[config.mk]
export PLATFORM = asap7
export DESIGN_NAME = mem_arbiter
export DESIGN_NICKNAME = d
export VERILOG_FILES = /design/src/rtl/mem_arbiter.sv
export SDC_FILE = /design/constraint.sdc
export NUM_CORES = 1
export LEC_CHECK = 0
export BUFFER_PORTS_ARGS = -buffer_cell BUFx2_ASAP7_75t_R
export CAP_MARGIN = 15
export CORE_ASPECT_RATIO = 1.4
export CORE_MARGIN = 1.2
export CORE_UTILIZATION = 50
export CORNER = TC
export CTS_BUF_LIST = BUFx4_ASAP7_75t_R
export DETAILED_ROUTE_END_ITERATION = 7
export PLACE_DENSITY = 0.82
export SLEW_MARGIN = 15
export SYNTH_ARGS = -nofsm -noshare
export SYNTH_HDL_FRONTEND = slang
export SYNTH_SLANG_ARGS = --single-unit
export TNS_END_PERCENT = 100
[constraint.sdc]
# times in ps, capacitances in fF
create_clock -name clk -period 380 [get_ports clk]
set_input_delay 38 -clock clk [delete_from_list [all_inputs] [get_ports clk]]
set_output_delay 38 -clock clk [all_outputs]
set_load 10 [all_outputs]
[src/rtl/mem_arbiter.sv]
`timescale 1ns/1ps
// mem_arbiter: round-robin sharing of the 8-bit memory among three requesters,
// turning each grant into the memory's MAR-then-access sequence on the shared bus.
//
// state  | meaning
// IDLE   | no transaction in flight; arbitrates every edge
// ADDR   | latched address on the bus, MAR load enabled
// ACCESS | write data on the bus (write) or memory output enabled (read)
// ACK    | one-cycle ack to the granted requester; arbitrates for the next grant
module mem_arbiter #(
  parameter int NREQ = 3,
  parameter int AW   = 16,
  parameter int DW   = 8
) (
  input  logic                 clk,
  input  logic                 rst_n,
  input  logic [NREQ-1:0]      req,
  input  logic [NREQ-1:0]      we,
  input  logic [NREQ*AW-1:0]   addr,
  input  logic [NREQ*DW-1:0]   wdata,
  output logic [NREQ-1:0]      gnt,
  output logic [NREQ-1:0]      ack,
  output logic [DW-1:0]        rdata,
  output logic                 busy,
  output logic [AW-1:0]        bus_out,
  output logic                 bus_drive,
  output logic                 mem_mar_write_en,
  output logic                 mem_write_en,
  output logic                 mem_out_en,
  input  logic [DW-1:0]        mem_rd_data
);

  typedef enum logic [1:0] {IDLE, ADDR, ACCESS, ACK} state_t;

  state_t          state;
  logic [1:0]      prio;
  logic            lat_we;
  logic [AW-1:0]   lat_addr;
  logic [DW-1:0]   lat_wdata;

  logic [NREQ-1:0] elig;
  logic            found;
  logic [1:0]      pick;
  logic [NREQ-1:0] pick_oh;
  logic [2:0]      pos;
  logic [1:0]      slot;
  logic [AW-1:0]   sel_addr;
  logic [DW-1:0]   sel_wdata;
  logic            sel_we;

  // In ACK the acked requester still holds req, so it is masked out via gnt.
  always_comb begin
    elig    = req;
    found   = 1'b0;
    pick    = 2'd0;
    pick_oh = '0;
    pos     = 3'd0;
    slot    = 2'd0;
    if (state == ACK) elig = req & ~gnt;
    for (int k = 0; k < NREQ; k++) begin
      pos = 3'(k) + {1'b0, prio};
      if (pos >= 3'd3) pos = pos - 3'd3;
      slot = pos[1:0];
      if (!found && elig[slot]) begin
        found         = 1'b1;
        pick          = slot;
        pick_oh[slot] = 1'b1;
      end
    end
  end

  always_comb begin
    sel_we = we[pick];
    case (pick)
      2'd1:    begin sel_addr = addr[AW +: AW];   sel_wdata = wdata[DW +: DW];   end
      2'd2:    begin sel_addr = addr[2*AW +: AW]; sel_wdata = wdata[2*DW +: DW]; end
      default: begin sel_addr = addr[0 +: AW];    sel_wdata = wdata[0 +: DW];    end
    endcase
  end

  always_ff @(posedge clk or negedge rst_n) begin
    if (!rst_n) begin
      state            <= IDLE;
      prio             <= 2'd0;
      lat_we           <= 1'b0;
      lat_addr         <= '0;
      lat_wdata        <= '0;
      gnt              <= '0;
      ack              <= '0;
      rdata            <= '0;
      busy             <= 1'b0;
      bus_out          <= '0;
      bus_drive        <= 1'b0;
      mem_mar_write_en <= 1'b0;
      mem_write_en     <= 1'b0;
      mem_out_en       <= 1'b0;
    end else begin
      case (state)
        IDLE, ACK: begin
          ack <= '0;
          if (found) begin
            state            <= ADDR;
            prio             <= (pick == 2'd2) ? 2'd0 : pick + 2'd1;
            lat_we           <= sel_we;
            lat_addr         <= sel_addr;
            lat_wdata        <= sel_wdata;
            gnt              <= pick_oh;
            busy             <= 1'b1;
            bus_out          <= sel_addr;
            bus_drive        <= 1'b1;
            mem_mar_write_en <= 1'b1;
            mem_write_en     <= 1'b0;
            mem_out_en       <= 1'b0;
          end else begin
            state            <= IDLE;
            gnt              <= '0;
            busy             <= 1'b0;
            bus_out          <= '0;
            bus_drive        <= 1'b0;
            mem_mar_write_en <= 1'b0;
            mem_write_en     <= 1'b0;
            mem_out_en       <= 1'b0;
          end
        end
        ADDR: begin
          state            <= ACCESS;
          mem_mar_write_en <= 1'b0;
          if (lat_we) begin
            bus_out      <= {{(AW-DW){1'b0}}, lat_wdata};
            bus_drive    <= 1'b1;
            mem_write_en <= 1'b1;
            mem_out_en   <= 1'b0;
          end else begin
            bus_out      <= '0;
            bus_drive    <= 1'b0;
            mem_write_en <= 1'b0;
            mem_out_en   <= 1'b1;
          end
        end
        ACCESS: begin
          state        <= ACK;
          ack          <= gnt;
          bus_out      <= '0;
          bus_drive    <= 1'b0;
          mem_write_en <= 1'b0;
          mem_out_en   <= 1'b0;
          if (!lat_we) rdata <= mem_rd_data;
        end
        default: state <= IDLE;
      endcase
    end
  end

endmodule

==> flow_summary.json, run 1 <==
{
  "clkTransAtPathRegs_ps": 25,
  "insertedDiodeCount": 0,
  "ant_nets": 0,
  "nets": 512,
  "maxCapViolCount": 0,
  "cts-root-buf": "BUFx4",
  "netlist_area_um2": 37.6,
  "setup_ws_ps": 63.3,
  "drt-wirelength-per-cell_um": 1.88,
  "dp_cells": 484,
  "die_h_um": 12.7,
  "drt_wl_total_um": 940,
  "min_from": "mem_rd_data[6]",
  "cts_buffer_depth": 2,
  "grt_usage_pct": 9.16,
  "finalNonFillerCells": 499,
  "pre_cts_ws_ps": 68.8,
  "netlist_instances": 256,
  "tns_ps": 0,
  "cts_buffers": 5,
  "worst_ep_required_time_ps": 422,
  "dr_total_vias": 3171,
  "hold_slack_ps": 9.77,
  "drc": 0,
  "floorplan.initialDensity_pct": 51.7,
  "ir_drop_mv": 5.37,
  "cp-start-kind": "flip-flop",
  "yosysWarnings": 1,
  "post-route-period-util_pct": 83.3,
  "yosys.cell_types.count": 33,
  "drive_gt1_share_pct": 43.3,
  "cp_max_fo": 25,
  "r2r_start": "state[0]",
  "dieArea_um2": 123,
  "h-tree-depth": 2,
  "rsz0062_at_grt": "no",
  "cts_sinks": 48,
  "cts_tree": "built",
  "worstMarginPinSlew_ps": 214,
  "dp_hpwl_um": 722,
  "yosysTopAreaCellShare_pct": 48.4,
  "io_pins": 123,
  "placed_cell_area_um2": 49.1,
  "slew_headroom_pct": 33.1,
  "path_class": "reg2reg",
  "yosysMostFrequentCell": "INVx1",
  "drt_iter0_markers": 113,
  "clk_latency_ps": 58,
  "place_congestion": 0.579,
  "ys_top_cells_by_count": "INVx1, DFFASRHQNx1, AO32x1",
  "power_density_nw_per_um2": 19400,
  "synth_top_area_cell": "DFFASRHQNx1",
  "finalCriticalPeriod_ps": 317,
  "core_area_um2": 72.8,
  "die_w_um": 9.73,
  "grt_max_degree": 49,
  "portBuffers": 122,
  "hold_viol": 0,
  "async_reset_ff_share_pct": 100,
  "p_leak_nw": 31.7,
  "grt_pass1_wl_mm": 1.46,
  "report.final.setup_viol": 0,
  "syn_to_final_growth_pct": 33.9,
  "fmax_ghz": 3.16,
  "synth_seq_cells": 48,
  "stdcell_area_um2": 50.4,
  "worstPathArrival_ps": 359,
  "rows": 37,
  "end_kind": "flip-flop",
  "grt-ovfl-total": 0,
  "dr.pass1.iters": 3,
  "hp-class": "in2reg",
  "synth_area_leaders": "DFFASRHQNx1, AO32x1, AO21x1",
  "synth.yosys.seq_area_share_pct": 48.4,
  "cp-startpoint": "state[0]",
  "clock_skew_ps": 3.55,
  "status": "complete, no violations",
  "viasPerCell": 6.35,
  "grt_pass1_vias": 3059,
  "drv_slew": 0,
  "synthFlopType": "DFFASRHQNx1",
  "syn_area_per_cell_um2": 0.147
}
==> cells by family after synthesis <==
family / after synthesis / synth area share, %
compound gates: 98 / 29.6
buf+inv: 69 / 10.8
flops: 48 / 48.4
simple gates: 38 / 10.3
xor+xnor: 2 / 0.852
other cells: 1 / 0.116
==> what timing repair did <==
| item | 4_1_cts | 5_1_grt |
|---|---|---|
| hold buffers | 7 | 0 |
| setup endpoints to repair | 0 | 0 |
| resized for setup | 0 | 0 |
| setup buffers | 0 | 0 |
| endpoints found under the hold margin | 7 | 0 |
==> layout by cell type, fill, tap and decap left out, types with 2 or more instances in the layout <==
master / instances
NAND2x1: 8
BUFx3: 2
INVx2: 2
OAI22x1: 3
AO21x1: 26
OA31x2: 3
INVx1: 51
AO32x1: 33
OR4x2: 2
OA21x2: 13
TIEHIx1: 48
BUFx2: 129
NOR2x1: 11
BUFx4: 6
AO21x2: 3
OAI21x1: 5
AND3x1: 3
DFFASRHQNx1: 48
AND2x2: 8
OA22x2: 8
==> metal layers <==
metal	track usage (%)	wire length (um)	up-vias
M1	-	-	1179
M2	18.2	290	1618
M3	18.2	448	278
M4	2.41	96	94
M5	6.41	104	2
M6	0	0	0
M7	0	0	-
==> power breakdown <==
part / internal, mW / switching (mW) / leakage, nW
sequential: 0.240 / 0.0469 / 8.07
combinational: 0.231 / 0.384 / 22.8
clock: 0.0304 / 0.0473 / 0.844
total: 0.501 / 0.478 / 31.7
==> worst max-delay path: stages, from the launching register on <==
cell and delay, ps:
DFFASRHQNx1 97, OA31x2 58, OAI21x1 25, OAI21x1 18, BUFx3 37, AO32x1 36, OA22x2 23
==> worst paths after layout <==
path	to	cells after the start	slack (ps)
setup / recovery	lat_wdata[1]	6	63
hold / removal	rdata[6]	4	10
max in group asynchronous	state[0]	1	320
setup reg to reg	lat_wdata[1]	6	63
hold reg to reg	ack[2]	1	57
min in group asynchronous	bus_out[5]	1	14
==> sequential cells by signal (all words and copies together) (netlist names), 2 cells and up <==
| register | cells |
|---|---|
| prio | 2 |
| gnt | 3 |
| ack | 3 |
| rdata | 8 |
| state | 2 |
| bus_out | 16 |
| lat_wdata | 8 |
==> per-stage QoR <==
step                total power, mW  utilization [%]
floorplan                     0.838                -
detailed placement            0.906             67.5
finish                        0.979             69.2
global route                   1.01             69.2
global placement              0.899             67.5
CTS                           0.982             69.2
==> final cells by class <==
cell class,count,area [um2]
Tap cell,74,2.16
Sequential cell,48,18.2
Multi-Input combinational cell,138,15.3
Timing Repair Buffer,131,9.58
Fill cell,410,22.4
Inverter,52,2.29
Clock inverter,2,0.131
Tie cell,48,2.10
Clock buffer,6,0.612
Power figures use the tool's default switching activity.
==> inputs of run 2 (changes only) <==
- ABC_AREA: default -> 1
- CORE_UTILIZATION: 50 -> 47
- PLACE_DENSITY: 0.82 -> 0.79
- clock period: 380 -> 280 ps (I/O delays scaled with it)
==> flow_summary.json, run 2 <==
{
  "post-route-period-util_pct": 116,
  "hp-class": "in2async",
  "grt_max_degree": 28,
  "drive_gt1_share_pct": 50.6,
  "synth_top_area_cell": "DFFASRHQNx1",
  "layout_commonest_cell": "BUFx2",
  "p_leak_nw": 50.7,
  "nets": 680,
  "p_total_mw": 1.78,
  "floorplan.initialDensity_pct": 48.4,
  "regMostFlops": "bus_out",
  "stdcell_area_um2": 66.5,
  "setup_ws_ps": -45.6,
  "io_pins": 123,
  "syn_area_per_cell_um2": 0.135,
  "power_density_nw_per_um2": 26800,
  "synth.yosys.seq_area_share_pct": 42.2,
  "p_clk_share_pct": 5.8,
  "status": "complete, but fails checks",
  "netlist_instances": 319,
  "grt-ovfl-total": 0,
  "synth_area_leaders": "DFFASRHQNx1, AOI22x1, NAND2x1",
  "dr.pass1.iters": 4,
  "synth_fa_ha_area_share_pct": 0,
  "dp_hpwl_um": 831,
  "hold_slack_ps": -1.91,
  "grt_pass1_vias": 3862,
  "pwr-share-comb_pct": 74.0,
  "core_area_um2": 89.1,
  "worst_ep_required_time_ps": 321,
  "synth_seq_cells": 48,
  "cts_buffer_depth": 2,
  "cp-startpoint": "prio[0]",
  "clock_skew_ps": 3.47,
  "crit_chain": "INVx3 -> NOR2x2 -> NOR2x2 -> NAND2x2 -> BUFx3 -> NAND3x1 -> NAND2x1 -> OAI21x1 -> BUFx6f -> OA21x2 -> OAI21x1 -> NAND2x1",
  "r2r_start": "prio[0]",
  "ys_top_cells_by_count": "INVx1, DFFASRHQNx1, NAND2x1",
  "cp_max_fo": 16,
  "fmax_ghz": 3.07,
  "largest_register_ffs": 16,
  "synth_compound_area_share_pct": 25.9,
  "rsz0062_at_grt": "yes",
  "cts_sinks": 48,
  "yosys.area_share.simple_pct": 21.6,
  "grt_usage_pct": 9.35,
  "crit_path_top_delay_cell": "DFFASRHQNx1",
  "drt-wirelength-per-cell_um": 1.60,
  "die_h_um": 13.7,
  "insertedDiodeCount": 0,
  "async_reset_ff_share_pct": 100,
  "portBuffers": 122,
  "rows": 41,
  "ant_nets": 0,
  "pre_cts_ws_ps": -56.2,
  "violations": "hold timing, setup timing",
  "h-tree-depth": 2,
  "finalCriticalPeriod_ps": 326,
  "max_stage_delay_ps": 84,
  "yosysWarnings": 1,
  "finalNonFillerCells": 675,
  "synth_xor_area_share_pct": 0,
  "drt_iter0_markers": 57,
  "placed_cell_area_um2": 60.0,
  "drt_wl_total_mm": 1.08,
  "drv_slew": 0,
  "fin_util_pct": 74.7,
  "swShare_pct": 51.1,
  "switchingPower_mw": 0.912,
  "dieArea_um2": 144,
  "cts-root-buf": "BUFx4",
  "grt_pass1_wl_mm": 1.77,
  "place_congestion": 0.548,
  "worstMarginPinSlew_ps": 127,
  "dp_cells": 601,
  "drc": 0,
  "maxCapViolCount": 0,
  "slew_headroom_pct": 60.4,
  "synthFlopType": "DFFASRHQNx1",
  "cts_tree": "built",
  "ff2ff_setup_slack_ps": -46,
  "clkTransAtPathRegs_ps": 27,
  "yosysTopAreaCellShare_pct": 42.2,
  "regToRegEndpoint": "bus_out[2]",
  "netlist_area_um2": 43.1,
  "die_w_um": 10.5,
  "dr_total_vias": 3772,
  "final_cell_mix": "BUFx2, INVx1, DFFASRHQNx1, TIEHIx1, BUFx3",
  "worstPathArrival_ps": 367,
  "ir_drop_mv": 9.81,
  "p_int_mw": 0.873,
  "cts_buffers": 5,
  "synth_comb_area_leader": "compound AO/OA/AOI/OAI gates",
  "path_class": "reg2reg",
  "syn_to_final_growth_pct": 54.3,
  "viasPerCell": 5.59,
  "end_kind": "flip-flop",
  "report.final.setup_viol": 34,
  "yosys.cell_types.count": 31,
  "yosysMostFrequentCell": "INVx1",
  "cp-start-kind": "flip-flop",
  "clk_latency_ps": 58,
  "tns_ps": -1353,
  "r2r_cells": 12,
  "seqPwrFrac_pct": 20.2,
  "hold_viol": 3,
  "largest_registers": "bus_out (16), lat_wdata (8), rdata (8)"
}
[run 2: worst max-delay path by stage]
stage                  end  slack, ps  cells past startpoint
6_report        bus_out[2]        -46                     12
5_1_grt         bus_out[9]        -59                     11
4_1_cts         bus_out[0]        -47                     12
3_5_place_dp   bus_out[15]        -56                     12
3_3_place_gp    bus_out[8]        -48                     12
2_1_floorplan   bus_out[2]        -68                     12
[run 2: cells by family after synthesis]
kind of cell	after synthesis
flip-flops	48
AND/OR/NAND/NOR	93
buffers and inverters	81
AO/OA/AOI/OAI	96
other	1
[run 2: layout make-up]
cell class	instances	area, um2
clock buffers	5	0.510
clock inverters	3	0.219
repair buffers	230	18.6
inverters	68	3.22
multi-input cells	189	21.0
repair inverters	2	0.262
well taps	82	2.39
fillers	441	22.6
tie cells	48	2.10
flip-flops and latches	48	18.2
[run 2: critical path, delay by kind of cell, from the launching register on]
family	cells	cell delay [ps]
simple gates	6	99
flops	1	84
compound gates	3	53
buf+inv	3	69
[run 2: timing repair]
action                                 CTS  global route
resized for setup                        5            12
setup endpoints to repair               34            34
cloned                                   2             1
hold buffers                            52             4
endpoints found under the hold margin   59             3
pin swaps                               23            16
setup buffers                            4             3
[run 2: power groups by stage]
stage	combinational [mW]	sequential (mW)	clock (mW)
floorplan	0.941	0.369	0
global placement	1.20	0.367	0
detailed placement	1.22	0.369	0
CTS	1.28	0.363	0.105
global route	1.37	0.365	0.110
finish	1.32	0.361	0.103
[run 2: per-layer routing]
| metal | global-route usage [%] | vias up | wire length, um |
|---|---|---|---|
| M1 | - | 1515 | - |
| M2 | 17.3 | 1946 | 309 |
| M3 | 20.0 | 224 | 574 |
| M4 | 2.38 | 87 | 92 |
| M5 | 5.91 | 0 | 104 |
| M6 | 0 | 0 | 0 |
| M7 | 0 | - | 0 |
==> inputs of run 3 (changes only) <==
- PLACE_DENSITY: 0.79 -> 0.83
==> flow_summary.json, run 3 (same netlist as run 2, synthesis figures left out) <==
{
  "nets": 686,
  "rsz0062_at_grt": "yes",
  "grt_max_degree": 49,
  "report.final.setup_viol": 34,
  "drt-wirelength-per-cell_um": 1.68,
  "fmax_ghz": 3.06,
  "finalCriticalPeriod_ps": 327,
  "dr_total_vias": 3907,
  "grt_use_m4_pct": 2.04,
  "path_class": "reg2reg",
  "cp-startpoint": "state[1]",
  "drt_iter0_markers": 65,
  "fin_util_pct": 74.7,
  "dp_hpwl_um": 828,
  "worstMarginPinSlew_ps": 146,
  "gr-usage-m2_pct": 18.3,
  "dr.pass1.iters": 3,
  "grt_pass1_vias": 3905,
  "cts_buffers": 5,
  "drv_slew": 0,
  "regMostFlops": "bus_out",
  "grt_usage_pct": 9.58,
  "pre_cts_ws_ps": -51.7,
  "hold_viol": 0,
  "hold_slack_ps": 0.950,
  "slew_headroom_pct": 54.3,
  "drive_gt1_share_pct": 50.4,
  "viasPerCell": 5.74,
  "maxCapViolCount": 0,
  "drc": 0,
  "largest_registers": "bus_out (16), lat_wdata (8), rdata (8)",
  "die_h_um": 13.7,
  "ant_nets": 0,
  "io_pins": 123,
  "hp-class": "in2reg",
  "rows": 41,
  "portBuffers": 122,
  "clock_skew_ps": 4.28,
  "drt_wl_total_mm": 1.14,
  "cts_tree": "built",
  "largest_register_ffs": 16,
  "endpoint": "lat_wdata[7]",
  "grt_pass1_wl_mm": 1.80,
  "final_cell_mix": "BUFx2, INVx1, DFFASRHQNx1, TIEHIx1, BUFx3",
  "worstPathArrival_ps": 367,
  "power_density_nw_per_um2": 26300,
  "post-route-period-util_pct": 117,
  "layout_commonest_cell": "BUFx2",
  "grt-ovfl-total": 0,
  "cts-root-buf": "BUFx4",
  "end_kind": "flip-flop",
  "r2r_cells": 10,
  "cts_buffer_depth": 2,
  "core_area_um2": 89.1,
  "place_congestion": 0.544,
  "die_w_um": 10.5,
  "floorplan.initialDensity_pct": 48.4,
  "insertedDiodeCount": 0,
  "status": "complete, but fails checks",
  "violations": "setup timing",
  "grt_most_used_layer": "M3",
  "tns_ps": -1398,
  "h-tree-depth": 2,
  "p_leak_nw": 50.6,
  "ff2ff_setup_slack_ps": -47,
  "grt_util_m3_pct": 20.9,
  "clkTransAtPathRegs_ps": 29,
  "r2r_start": "state[1]",
  "ir_drop_mv": 8.89,
  "setup_ws_ps": -46.5,
  "dieArea_um2": 144,
  "cts_sinks": 48,
  "worst_ep_required_time_ps": 321,
  "clk_latency_ps": 59,
  "syn_to_final_growth_pct": 54.5,
  "fillers": 433,
  "cp-start-kind": "flip-flop",
  "cp_max_fo": 19,
  "regToRegEndpoint": "lat_wdata[7]"
}
[run 3: cell count changes in the layout (fill, tap and decap cells not counted), moves of 2 or more]
cell     delta
INVx2       -2
NAND2x2     -3
BUFx2      +11
BUFx6f      -3
NAND2x1     +3
[run 3: worst min path at each step]
| stage | end | slack, ps | depth (start not counted) | startpoint |
|---|---|---|---|---|
| 4_1_cts | lat_wdata[1] | 0.01 | 4 | wdata[1] |
| 6_report | lat_wdata[1] | 0.9 | 4 | wdata[1] |
| 2_1_floorplan | ack[0] | 7 | 0 | rst_n |
| 3_3_place_gp | bus_out[4] | 50 | 3 | addr[4] |
| 3_5_place_dp | bus_out[5] | 50 | 3 | addr[5] |
| 5_1_grt | bus_out[11] | 0.05 | 4 | addr[11] |
[run 3: metrics by stage]
step,instances,area (um2),total power [mW]
after CTS,671,65.8,1.74
after global placement,597,59.5,1.56
after detailed placement,597,59.5,1.58
after global routing,681,66.6,1.81
final,681,66.6,1.75
after floorplan,366,45.5,1.31
[run 3: report_power, final]
group | switching, mW | internal, mW
clock | 0.0702 | 0.0384
sequential | 0.0414 | 0.319
combinational | 0.786 | 0.496
total | 0.898 | 0.854
[run 3: worst max-delay path: stages, from the launching register on]
cell,delay (ps)
DFFASRHQNx1,74
NOR2x2,22
AOI21x1,31
NAND2x1,36
NAND2x2,15
NOR2x2,15
NAND2x1,10
OA21x2,36
INVx6,28
AOI22x1,22
NAND2x1,15
[run 3: layout make-up]
type	instances	area (um2)	share of cell area, %
Clock buffer	5	0.510	0.767
Timing Repair Buffer	238	19.1	28.7
Sequential cell	48	18.2	27.3
Tie cell	48	2.10	3.15
Inverter	68	3.21	4.82
Clock inverter	3	0.277	0.416
Tap cell	82	2.39	3.59
Multi-Input combinational cell	189	20.8	31.2
[run 3: timing repair]
action / 4_1_cts / 5_1_grt
hold buffers: 58 / 9
gates cloned: 1 / 0
endpoints found under the hold margin: 33 / 9
setup buffers: 7 / 1
endpoints found under the setup margin: 34 / 34
pin swaps: 34 / 7
gates resized for setup: 11 / 1
[run 3: routing by layer]
| layer | share of wire, % | routed length [um] |
|---|---|---|
| M2 | 30 | 347 |
| M3 | 53 | 600 |
| M4 | 8.5 | 97 |
| M5 | 8.5 | 97 |
| M6 | 0 | 0 |
| M7 | 0 | 0 |
